<file path="config.mk">
export PLATFORM = asap7
export DESIGN_NAME = apb_master_ctrl
export DESIGN_NICKNAME = d
export VERILOG_FILES = /design/src/rtl/apb_pkg.sv /design/src/rtl/apb_wait_timer.sv /design/src/rtl/apb_master_ctrl.sv
export SDC_FILE = /design/constraint.sdc
export NUM_CORES = 1
export LEC_CHECK = 0
export BUFFER_PORTS_ARGS = -buffer_cell BUFx2_ASAP7_75t_R
export CAP_MARGIN = 15
export CELL_PAD_IN_SITES_DETAIL_PLACEMENT = 0
export CELL_PAD_IN_SITES_GLOBAL_PLACEMENT = 1
export CORE_AREA = 1 1 9.8 10
export CORNER = TC
export CTS_CLUSTER_DIAMETER = 10
export DETAILED_ROUTE_END_ITERATION = 8
export DIE_AREA = 0 0 10.8 11
export GPL_TIMING_DRIVEN = 0
export PLACE_DENSITY = 0.73
export SLEW_MARGIN = 20
export SYNTH_ARGS = -nofsm -noshare
export SYNTH_HDL_FRONTEND = slang
export SYNTH_HIERARCHICAL = 1
export SYNTH_MINIMUM_KEEP_SIZE = 0
export SYNTH_SLANG_ARGS = --single-unit
</file>
<file path="constraint.sdc">
# times in ps, capacitances in fF
create_clock -name PCLK -period 837 [get_ports PCLK]
set_clock_uncertainty 15 [all_clocks]
set_input_delay 167.4 -clock PCLK [delete_from_list [all_inputs] [get_ports PCLK]]
set_output_delay 167.4 -clock PCLK [all_outputs]
set_load 0.5 [all_outputs]
</file>
<file path="src/rtl/apb_pkg.sv">
// Shared definitions for the APB master controller and its helpers.
package apb_pkg;

    localparam int APB_ADDR_W = 2;
    localparam int APB_DATA_W = 8;
    localparam int WAIT_CNT_W = 8;

    typedef enum logic [1:0] {
        IDLE   = 2'b00,
        SETUP  = 2'b01,
        ACCESS = 2'b10
    } apb_state_t;

endpackage

</file>
<file path="src/rtl/apb_wait_timer.sv">
// Counts ACCESS cycles spent waiting for PREADY and flags the abort point.
module apb_wait_timer
    import apb_pkg::*;
(
    input  logic                  clk,
    input  logic                  rst_n,
    input  logic                  clear,
    input  logic                  count,
    input  logic [WAIT_CNT_W-1:0] limit,
    output logic                  expired
);

    logic [WAIT_CNT_W-1:0] wait_cnt;

    // Wait counter: cleared before each ACCESS phase, saturates rather than wraps.
    always_ff @(posedge clk) begin
        if (!rst_n) begin
            wait_cnt <= '0;
        end else if (clear) begin
            wait_cnt <= '0;
        end else if (count && (wait_cnt != {WAIT_CNT_W{1'b1}})) begin
            wait_cnt <= wait_cnt + 1'b1;
        end
    end

    // A zero limit disables the abort entirely.
    assign expired = (limit != '0) && (wait_cnt == (limit - 1'b1));

endmodule

</file>
<file path="src/rtl/apb_master_ctrl.sv">
// APB initiator: turns a valid/ready command into one SETUP/ACCESS transfer
// and reports completion, slave error or wait-state timeout as a response pulse.
module apb_master_ctrl
    import apb_pkg::*;
#(
    parameter int ADDR_W      = APB_ADDR_W,
    parameter int DATA_W      = APB_DATA_W,
    parameter int TIMEOUT_CYC = 16
) (
    input  logic              PCLK,
    input  logic              PRESETn,
    input  logic              cmd_valid,
    output logic              cmd_ready,
    input  logic              cmd_write,
    input  logic [ADDR_W-1:0] cmd_addr,
    input  logic [DATA_W-1:0] cmd_wdata,
    output logic              rsp_valid,
    output logic [DATA_W-1:0] rsp_rdata,
    output logic              rsp_err,
    output logic              PSEL,
    output logic              PENABLE,
    output logic              PWRITE,
    output logic [ADDR_W-1:0] PADDR,
    output logic [DATA_W-1:0] PWDATA,
    input  logic [DATA_W-1:0] PRDATA,
    input  logic              PREADY,
    input  logic              PSLVERR,
    output logic              busy
);

    apb_state_t state;
    logic       timer_expired;
    logic       timer_clear;
    logic       timer_count;

    // The counter restarts while in SETUP so it reads zero on the first ACCESS cycle.
    assign timer_clear = (state == SETUP);
    assign timer_count = (state == ACCESS) && !PREADY;

    apb_wait_timer u_wait_timer (
        .clk     (PCLK),
        .rst_n   (PRESETn),
        .clear   (timer_clear),
        .count   (timer_count),
        .limit   (WAIT_CNT_W'(TIMEOUT_CYC)),
        .expired (timer_expired)
    );

    // Transfer sequencer with every output registered alongside the state.
    always_ff @(posedge PCLK) begin
        if (!PRESETn) begin
            state     <= IDLE;
            cmd_ready <= 1'b0;
            busy      <= 1'b0;
            PSEL      <= 1'b0;
            PENABLE   <= 1'b0;
            PWRITE    <= 1'b0;
            PADDR     <= '0;
            PWDATA    <= '0;
            rsp_valid <= 1'b0;
            rsp_rdata <= '0;
            rsp_err   <= 1'b0;
        end else begin
            rsp_valid <= 1'b0;
            rsp_rdata <= '0;
            rsp_err   <= 1'b0;
            case (state)
                IDLE: begin
                    if (cmd_ready && cmd_valid) begin
                        state     <= SETUP;
                        cmd_ready <= 1'b0;
                        busy      <= 1'b1;
                        PSEL      <= 1'b1;
                        PENABLE   <= 1'b0;
                        PWRITE    <= cmd_write;
                        PADDR     <= cmd_addr;
                        PWDATA    <= cmd_write ? cmd_wdata : '0;
                    end else begin
                        cmd_ready <= 1'b1;
                        busy      <= 1'b0;
                    end
                end
                SETUP: begin
                    state   <= ACCESS;
                    PENABLE <= 1'b1;
                end
                ACCESS: begin
                    if (PREADY || timer_expired) begin
                        state     <= IDLE;
                        cmd_ready <= 1'b1;
                        busy      <= 1'b0;
                        PSEL      <= 1'b0;
                        PENABLE   <= 1'b0;
                        PWRITE    <= 1'b0;
                        PADDR     <= '0;
                        PWDATA    <= '0;
                        rsp_valid <= 1'b1;
                        if (PREADY) begin
                            rsp_rdata <= PWRITE ? '0 : PRDATA;
                            rsp_err   <= PSLVERR;
                        end else begin
                            rsp_rdata <= '0;
                            rsp_err   <= 1'b1;
                        end
                    end
                end
                default: begin
                    state     <= IDLE;
                    cmd_ready <= 1'b0;
                    busy      <= 1'b0;
                    PSEL      <= 1'b0;
                    PENABLE   <= 1'b0;
                    PWRITE    <= 1'b0;
                    PADDR     <= '0;
                    PWDATA    <= '0;
                end
            endcase
        end
    end

endmodule
</file>
======== Word level (Yosys, flattened, before mapping) ========
Cells that the tools add are included.
storage, ports and cells
  bits in registers ....................... 35
  input bits .............................. 24
  logic and storage cells ................. 60
cells by class
  add/sub/neg operators ................... 1
  eq/ne operators ......................... 6
  multiplexer cells ....................... 23
  bitwise gates (word level) .............. 5
  reductions and logical operators ........ 13
operator list
  operator                                                               number
  8-bit 2-to-1 mux                                                       3
  8-bit one-hot mux with 3 select lines                                  1
  1-bit one-hot mux with 3 select lines                                  5
  2-bit one-hot mux with 3 select lines                                  2
  1-bit 2-to-1 mux                                                       9
  8-bit by 1-bit adder with 8-bit output, second input constant          1
  8-bit by 4-bit equality test with 1-bit output, second input constant  1
  8-bit != test, second input constant                                   1
  2-bit 2-to-1 mux                                                       3
  2-bit AND reduction                                                    3
  3-bit AND reduction                                                    2
  1-bit NOT                                                              5
  5-bit OR reduction                                                     1
  1-bit logical AND                                                      3
  2-bit by 1-bit equality test with 1-bit output, second input constant  1
  2-bit equality test, second input constant                             1
  2-bit logical NOT                                                      1
  2-bit by 1-bit != test with 1-bit output, second input constant        1
  2-bit != test, second input constant                                   1
  2-bit OR reduction                                                     1
  1-bit logical NOT                                                      1
  1-bit logical OR                                                       1

======== Longest topological paths before layout ========
Gate-level depths: netlist of the first run.
  word-level depth ........................ 4
  mapped depth ............................ 10
  depth with buffers taken out ............ 9

======== Hierarchy ========
The synthesis of the first run kept the hierarchy.
modules (own cells, without submodules)
  module           times used  cells an instance  area each (µm²)  seq. area each (µm²)
  apb_master_ctrl  1           98                 13.151           7.582
  apb_wait_timer   1           76                 9.069            2.333

======== Worst setup path before layout of the first run ========
Ideal clock, no wire load.
  kind .................................... input to register
  start ................................... input PREADY
  end ..................................... register u_wait_timer.wait_cnt[3]
  library setup time ...................... 17.1 ps
  arrival time ............................ 320.1 ps
  required time ........................... 804.9 ps
  slack ................................... 484.8 ps
  stages .................................. 6
  buffers on the path ..................... 0
  cells stage by stage .................... INVx1 -> AND3x1 -> OAI21x1 -> OR4x1 -> XOR2x2 -> AND2x2
between the ends
  cells in the longest elaborated chain, start to end .. 3
RTL lines
  item                  RTL line               text
  start, declared       apb_master_ctrl.sv:26  input logic PREADY,
  1-bit logical NOT     apb_master_ctrl.sv:38  assign timer_count = (state == ACCESS) && !PREADY;
  1-bit logical AND     apb_master_ctrl.sv:38
  net timer_count       apb_master_ctrl.sv:34  logic timer_count;
  1-bit logical AND     apb_wait_timer.sv:21   end else if (count && (wait_cnt != {WAIT_CNT_W{1'b1}})) begin
  end signal, assigned  apb_wait_timer.sv:22   wait_cnt <= wait_cnt + 1'b1;
  end, declared         apb_wait_timer.sv:13   logic [WAIT_CNT_W-1:0] wait_cnt;
The timed path passes the listed nets, and every way through them passes these cells.
A chain may end at the register's enable or synchronous reset.

==> run metrics, run 1 <==
post-CTS setup buffers=0; Max IR drop VDD=between 800 and 900 uV; fillers=about 420; layout net count=282; final worst slack=486 ps; Crit. End Element=output port; clock-pin slew of the registers on the worst-case setup and hold paths=31 ps; Post-synth top cells=34 x DFFHQNx1, 34 x INVx1, 13 x AND2x2; Power, Total=91.8 uW; outcome=complete, no violations; async set-reset flop share out of synthesis=0; P_int=approximately 71 uW; Worst Path Arrival=~170 ps; synthesized area=about 22 sq um; ANT nets after route=0; core area=just under 80 sq um; Tmin final=between 300 and 400 ps; row cnt=33; Clock Tree Root=BUFx2; Wirelength per Cell=1.22 um; dpl ws=446 ps; fin area=29.7 sq um; total grt overflow=0; starting DRC count in detailed routing=54; final hold slack=around 47 ps; PD cells=3090 nW/um^2; area grow syn2layout=33.6%; setup TNS=0 ps; Cells after Synth=174; M2 GRT Util=0.0900; CTS tree=built; post-route insts no fill=about 320; synth top area cells=DFFHQNx1 45%, INVx1 6.7%, AO32x1 5.8%; Setup CP Type=flip-flop to output port; # hold bufs at CTS=0; fin. max-slew vios=0; Net Sw Power=just over 20 uW; worst hold path startpoint=PWDATA[5]; num ports=49; WHS Endpoint=PWDATA[5]; Die Footprint=about 120 sq um; layout cell share with drive strength beyond 1=0.384; Hold Crit Depth=2; setup violators final=0; reg2reg path depth=10; post-synth cell types=30; Most Crowded Layer GR=M2; Die X=10.8 um; Port Buffers=48; flip-flop and latch count after synthesis=34; max_slew headroom=0.807; Max Clock Freq=2850 MHz; Starting Density=0.285; Clock Power Share=0.339; register area share after synthesis=0.446; wire length on M2=159 um; Placed Cells=around 320; FF-to-FF setup slack=490 ps; # H-tree levels=2; Worst-Skew Late Latency=50 ps; P_leak=between 20 and 30 nW; sw frac=0.224; drt pass-1 iters=3; Syn. warnings=33; final worst-path cycle share=0.419; top_reg_cell synth=DFFHQNx1; DRC=0; Final Util=0.381; worst hold-check path type=flip-flop to flip-flop; M4 WL=around 30 um; max-cap violations=0; worst path required time=around 650 ps; final wirelength=395 um; M3 usage=0.0758; Clock Sink Count=34; via/cell ratio=4.99; RSZ-0062 raised after global routing=false; CP Launch Type=flip-flop; Worst-Margin Slew=61.9 ps; RR Startpoint=u_wait_timer/wait_cnt[0]; area leader, netlist=DFFHQNx1; DP HPWL=316 um; vias in the first global route=1535; CP Max Fanout=6; first-pass GRT wire length=642 um; clk buf depth=2; dpl cell area=28.9 sq um; sequential power share=0.546; Die Ht=11 um; Placer Congestion=about 0.51; final hold viol count=0; Ant. Diodes=0; total track usage=0.0426; WL M3=175 um; CTS buffer count=5; largest net degree at the start of global routing=11; Comb power frac=0.115; CTS resizes=0; vias=approximately 1600; syn avg cell area=about 0.13 sq um; GRT M4 Usage=0.0165; post-synth top area share=0.446; RR Endpoint=PWDATA[6]
worst max-delay path: stages, from the launching register on:
cell and delay (ps):
DFFHQNx1 80, INVx4 16, BUFx2 22
area by class of cell:
| class | count | area, sq um | area share |
|---|---|---|---|
| Buffer | 5 | 0.496 | 0.0167 |
| Tie cell | 31 | 1.36 | 0.0457 |
| Inverter | 36 | 1.65 | 0.0555 |
| Clock buffer | 7 | 0.773 | 0.0260 |
| Timing Repair Buffer | 48 | 3.50 | 0.118 |
| Multi-Input combinational cell | 97 | 10.1 | 0.339 |
| Tap cell | 66 | 1.92 | 0.0648 |
| Sequential cell | 34 | 9.91 | 0.334 |
metal layers:
metal	part of all wire	up-vias
M7	0	-
M6	0	0
M5	0.073	0
M4	0.076	32
M3	0.44	64
M2	0.40	804
M1	-	716
state kept, by name (all words and copies together), names as in the netlist:
signal / cells
rsp_err: 1
u_wait_timer/wait_cnt: 8
PADDR: 2
PWDATA: 8
rsp_valid: 1
PWRITE: 1
state: 2
rsp_rdata: 8
PSEL: 1
busy: 1
cmd_ready: 1
cells by family (layout without fill, tap and decap cells):
family                     after synthesis  count (layout)  synth area share
and+or+nand+nor                         61              61             0.257
buffers and inverters                   41              96            0.0965
DFF                                     34              34             0.446
AOI/OAI and AO/OA                       26              26             0.126
xor gates and xnor gates                 9               9            0.0650
other                                    2              31           0.00394
adders and majority gates                1               1           0.00591
cells in the final DEF (no fill, tap or decap), drive strengths merged:
master  count
AO32       11
NAND2       6
OAI21       2
OR4        10
NOR2        5
TIELO      26
OR3         5
DFFHQN     34
OA211       2
AND2       13
AND3       13
AND5        2
NOR3        1
TIEHI       5
AO21        5
XNOR2       4
INV        36
OA21        6
OR2         3
BUF        60
MAJ         1
AND4        3
XOR2        5
how the worst max path moves through the flow:
stage | depth (start not counted) | from | slack, ps | to
finish | 2 | state[1] | 486 | PENABLE
global route | 2 | state[1] | 477 | PENABLE
CTS | 2 | state[1] | 484 | PENABLE
detailed placement | 7 | PREADY | 446 | u_wait_timer/wait_cnt[3]
global placement | 7 | PREADY | 448 | u_wait_timer/wait_cnt[3]
floorplan | 6 | PREADY | 485 | u_wait_timer/wait_cnt[3]
power groups by stage:
stage | clock network (mW) | logic (mW) | registers, mW
2_1_floorplan | 0 | 0.00663 | 0.0521
3_5_place_dp | 0 | 0.0106 | 0.0522
4_1_cts | 0.0317 | 0.0106 | 0.0501
6_report | 0.0312 | 0.0106 | 0.0501
5_1_grt | 0.0330 | 0.0112 | 0.0501
3_3_place_gp | 0 | 0.0105 | 0.0522
(Power assumes the default switching activity.)
==> inputs of run 2 (changes only) <==
--- a/config.mk
+++ b/config.mk
@@ -15,7 +15,7 @@
 export DETAILED_ROUTE_END_ITERATION = 8
 export DIE_AREA = 0 0 10.8 11
 export GPL_TIMING_DRIVEN = 0
-export PLACE_DENSITY = 0.73
+export PLACE_DENSITY = 0.75
 export SLEW_MARGIN = 20
 export SYNTH_ARGS = -nofsm -noshare
 export SYNTH_HDL_FRONTEND = slang
==> constraint.sdc (replaced) <==
# times in ps, capacitances in fF
create_clock -name PCLK -period 320 [get_ports PCLK]
set_clock_uncertainty 15 [all_clocks]
set_input_delay 64 -clock PCLK [delete_from_list [all_inputs] [get_ports PCLK]]
set_output_delay 64 -clock PCLK [all_outputs]
set_load 0.5 [all_outputs]
==> run 2 against run 1 <==
Net effect:
- the flow now finishes with violations (setup timing)
- largest cell class unchanged
- utilization increased by 1.1 points
- die area unchanged
- register-to-register slack got worse by 490 ps
==> run metrics, run 2 (synthesized netlist as in run 1, its figures left out) <==
setup TNS=-20.6 ps; vias=1637; largest net degree at the start of global routing=11; wire length on M2=162 um; biggest regs=PWDATA (8), rsp_rdata (8), u_wait_timer/wait_cnt (8); WL M3=175 um; worst path required time=352 ps; # hold bufs at CTS=0; setup violators final=10; final worst slack=-4.14 ps; Crit. End Element=flip-flop; P_leak=27.7 nW; critical path's largest stage delay=60 ps; Hold Crit Depth=2; drt pass-1 iters=4; DP HPWL=between 300 and 400 um; Net Sw Power=roughly 55 uW; clk buf depth=2; via/cell ratio=4.93; CTS tree=built; DRC=0; # H-tree levels=2; final hold viol count=0; RSZ-0062 raised after global routing=true; multi-input combinational cell area=10.4 sq um; Clock Sink Count=34; RR Startpoint=u_wait_timer/wait_cnt[3]; core area=roughly 80 sq um; reg2reg path depth=10; fin. max-slew vios=0; P_int=168 uW; clock-pin slew of the registers on the worst-case setup and hold paths=32 ps; row cnt=33; Die Ht=11 um; Placed Cells=317; most frequent cells in the layout=53 x BUFx2, 34 x DFFHQNx1, 34 x INVx1, 26 x TIELOx1, 13 x AND2x2; starting DRC count in detailed routing=39; Placer Congestion=0.506; cell-by-cell trace of the critical path=XOR2x2 > OR3x1 > INVx1 > AO21x1 > AND5x2 > NOR2x1 > AO21x1 > AND3x4 > BUFx6f > AO32x1; outcome=complete, but fails checks; RR Endpoint=PWDATA[5]; Die X=10.8 um; post-route insts no fill=332; CTS buffer count=5; layout cell share with drive strength beyond 1=0.406; Power, Total=223 uW; ANT nets after route=0; CP Max Fanout=5; WHS Endpoint=rsp_rdata[6]; sw frac=0.247; register area=9.91 sq um; worst hold-check path type=primary input to flip-flop; FF-to-FF setup slack=-4 ps; M4 WL=33 um; slowest CP cell=DFFHQNx1; final worst-path cycle share=1.01; sequential power share=0.586; Starting Density=0.285; CP Launch Type=flip-flop; failing checks=setup timing; total track usage=0.0446; area grow syn2layout=37.4%; worst hold path startpoint=PRDATA[6]; Worst-Skew Late Latency=51 ps; Wirelength per Cell=1.22 um; PD cells=about 7300 nW/um^2; layout net count=290; Setup CP Type=flip-flop to flip-flop; Clock Power Share=0.283; total grt overflow=0; dpl ws=-17.3 ps; Worst Path Arrival=356 ps; Clock Tree Root=BUFx2; Worst-Margin Slew=61.2 ps; Port Buffers=48; most used cell, CP=AO21x1; Max IR drop VDD=1970 uV; max-cap violations=0; vias in the first global route=1631; Comb power frac=0.131; Max Clock Freq=a little over 3000 MHz; max_slew headroom=0.809; final wirelength=405 um; first-pass GRT wire length=around 670 um; Tmin final=324 ps; top sig layer=M5; Final Util=0.392; Die Footprint=119 sq um; fillers=441; commonest non-fill, non-tap cell in the layout=BUFx2; num ports=49; Ant. Diodes=0
[run 2: worst max-delay path: cells and delay by family (launching register included)]
family          cells  cell delay, ps
flops               1              60
buf+inv             2              27
simple gates        4             112
xor+xnor            1              31
compound gates      3              73
[run 2: how the worst max path moves through the flow]
stage	startpoint	cells past startpoint	end	slack (ps)
2_1_floorplan	u_wait_timer/wait_cnt[0]	10	PWRITE	2
3_3_place_gp	u_wait_timer/wait_cnt[0]	10	PWDATA[3]	-18
3_5_place_dp	u_wait_timer/wait_cnt[0]	10	PWDATA[5]	-17
4_1_cts	u_wait_timer/wait_cnt[0]	10	PWDATA[5]	-5
5_1_grt	u_wait_timer/wait_cnt[3]	10	PWDATA[5]	-14
6_report	u_wait_timer/wait_cnt[3]	10	PWDATA[5]	-4
[run 2: stage by stage]
step / cell area (sq um) / hold slack (ps)
floorplan: 23.5 / 47.9
global placement: 28.9 / 47.8
detailed placement: 28.9 / 48.4
CTS: 30.7 / 11.4
global route: 30.5 / 7.47
finish: 30.5 / 12.2
[run 2: what timing repair did]
item,CTS,global route
setup buffers,9,0
resized for setup,4,1
gates cloned,1,0
pin swaps,16,3
setup endpoints to repair,10,11
[run 2: area by class of cell]
class                   count  area share
multi-input cells          97       0.339
flip-flops and latches     34       0.325
repair buffers             58       0.145
well taps                  66      0.0630
inverters                  36      0.0540
tie cells                  31      0.0444
clock buffers               6      0.0158
plain buffers               3      0.0115
clock inverters             1     0.00239
[run 2: power groups by stage]
stage	clock, mW	combinational, mW	sequential (mW)
floorplan	0	0.0173	0.136
global placement	0	0.0275	0.137
detailed placement	0	0.0276	0.137
CTS	0.0646	0.0295	0.131
global route	0.0685	0.0310	0.131
finish	0.0633	0.0292	0.131
[run 2: routing by layer]
metal	track usage	vias to the layer above
M2	0.0943	803
M5	0.0269	0
M1	-	732
M4	0.0231	32
M7	0	-
M6	0	0
M3	0.0773	70
==> inputs of run 3 (changes only) <==
--- a/config.mk
+++ b/config.mk
@@ -7,15 +7,15 @@
 export LEC_CHECK = 0
 export BUFFER_PORTS_ARGS = -buffer_cell BUFx2_ASAP7_75t_R
 export CAP_MARGIN = 15
-export CELL_PAD_IN_SITES_DETAIL_PLACEMENT = 0
-export CELL_PAD_IN_SITES_GLOBAL_PLACEMENT = 1
-export CORE_AREA = 1 1 9.8 10
+export CELL_PAD_IN_SITES_DETAIL_PLACEMENT = 1
+export CELL_PAD_IN_SITES_GLOBAL_PLACEMENT = 2
+export CORE_AREA = 1 1 9.9 10.1
 export CORNER = TC
 export CTS_CLUSTER_DIAMETER = 10
 export DETAILED_ROUTE_END_ITERATION = 8
-export DIE_AREA = 0 0 10.8 11
+export DIE_AREA = 0 0 10.9 11.1
 export GPL_TIMING_DRIVEN = 0
-export PLACE_DENSITY = 0.75
+export PLACE_DENSITY = 0.85
 export SLEW_MARGIN = 20
 export SYNTH_ARGS = -nofsm -noshare
 export SYNTH_HDL_FRONTEND = slang
==> run 3 against run 2 <==
Net effect:
- the flow still finishes with violations (setup timing)
- sequential power about the same
- critical path type unchanged
- wire length up 8.4%
- largest cell class unchanged
- hold slack better by 0.20 ps
- die area up 1.8%
==> run metrics, run 3 (synthesized netlist as in run 1, its figures left out) <==
ANT nets after route=0; clk buf depth=2; vias in the first global route=1734; first-pass GRT wire length=723 um; Power, Total=243 uW; worst hold-check path type=primary input to flip-flop; Starting Density=0.282; setup violators final=10; DP HPWL=335 um; register area=9.91 sq um; num ports=49; post-route insts no fill=332; Max Clock Freq=3090 MHz; CP Launch Type=flip-flop; Crit. End Element=flip-flop; biggest regs=PWDATA (8), rsp_rdata (8), u_wait_timer/wait_cnt (8); Ant. Diodes=0; Worst Path Arrival=~350 ps; Wirelength per Cell=about 1.3 um; RSZ-0062 raised after global routing=true; vias=1696; Clock Tree Root=BUFx2; # H-tree levels=2; CTS tree=built; Placer Congestion=0.514; fillers=roughly 520; core area=78.9 sq um; starting DRC count in detailed routing=15; final wirelength=~440 um; failing checks=setup timing; dpl cell area=28.9 sq um; CTS buffer count=5; dpl ws=-18.5 ps; worst path required time=344 ps; P_leak=between 20 and 30 nW; most frequent cells in the layout=53 x BUFx2, 34 x DFFHQNx1, 34 x INVx1, 26 x TIELOx1, 13 x AND2x2; DRC=0; Worst-Margin Slew=61.5 ps; Worst-Skew Late Latency=51 ps; fin. max-slew vios=0; outcome=complete, but fails checks; CP Max Fanout=5; final hold viol count=0; row cnt=33; clock-pin slew of the registers on the worst-case setup and hold paths=roughly 31 ps; PD cells=7900 nW/um^2; drt pass-1 iters=2; Die Footprint=around 120 sq um; commonest non-fill, non-tap cell in the layout=BUFx2; Placed Cells=317; multi-input combinational cell area=10.4 sq um; Die X=10.9 um; final worst-path cycle share=1.01; area grow syn2layout=38.4%; # hold bufs at CTS=0; Clock Sink Count=34; Max IR drop VDD=1880 uV; layout cell share with drive strength beyond 1=0.406; max_slew headroom=0.808; largest net degree at the start of global routing=11; max-cap violations=0; fin area=around 31 sq um; Tmin final=324 ps; total grt overflow=0; Die Ht=11.1 um; final worst slack=-3.66 ps; layout net count=290; Port Buffers=48; via/cell ratio=approximately 5; Setup CP Type=flip-flop to flip-flop; setup TNS=-25.0 ps; total track usage=0.0470
[run 3: cell types whose count changed in the layout (fill, tap and decap cells not counted)]
cell	previous run	this run
INVx3	2	1
BUFx10	0	2
BUFx4f	2	1
[run 3: final cells by class]
type / instances / share of cell area
plain buffers: 3 / 0.0114
clock buffers: 7 / 0.0251
inverters: 36 / 0.0536
multi-input cells: 97 / 0.337
flip-flops and latches: 34 / 0.322
well taps: 66 / 0.0626
tie cells: 31 / 0.0441
repair buffers: 58 / 0.144
[run 3: final timing paths]
check                                         startpoint           end  slack (ps)  depth (start not counted)
worst max-delay path            u_wait_timer/wait_cnt[7]     PWDATA[0]          -4                          9
worst min-delay path                           PRDATA[1]  rsp_rdata[1]          12                          2
worst max register to register  u_wait_timer/wait_cnt[7]     PWDATA[0]          -4                          9
worst min register to register                  PADDR[1]      PADDR[1]          47                          2
[run 3: layer usage]
layer / vias up / wire, um / GRT usage
M7: - / 0 / 0
M6: 0 / 0 / 0
M5: 0 / 29 / 0.0282
M4: 36 / 23 / 0.0168
M3: 67 / 200 / 0.0887
M2: 861 / 186 / 0.0972
M1: 732 / - / -
[run 3: metrics by stage]
| step | hold WS, ps | utilization |
|---|---|---|
| floorplan | 47.9 | - |
| global placement | 47.8 | 0.367 |
| detailed placement | 48.5 | 0.367 |
| CTS | 10.2 | 0.391 |
| global route | 6.46 | 0.390 |
| finish | 12.4 | 0.390 |
[run 3: timing repair]
item                       4_1_cts  5_1_grt
setup buffers                    8        1
setup endpoints to repair       10       10
cloned                           1        0
pin swaps                       15        1
gates resized for setup          5        0
[run 3: critical path, cell delays in order (launching register included)]
cell      delay [ps]
DFFHQNx1          60
XOR2x2            30
OA211x2           34
AO21x1            23
AND5x2            34
NOR2x1            15
AO21x1            25
AND3x4            32
BUFx6f            19
AO32x1            24
[run 3: power breakdown]
part           total, mW  internal [mW]  switching, mW
logic             0.0293         0.0161         0.0132
clock network     0.0827         0.0420         0.0407
registers          0.131          0.129        0.00176
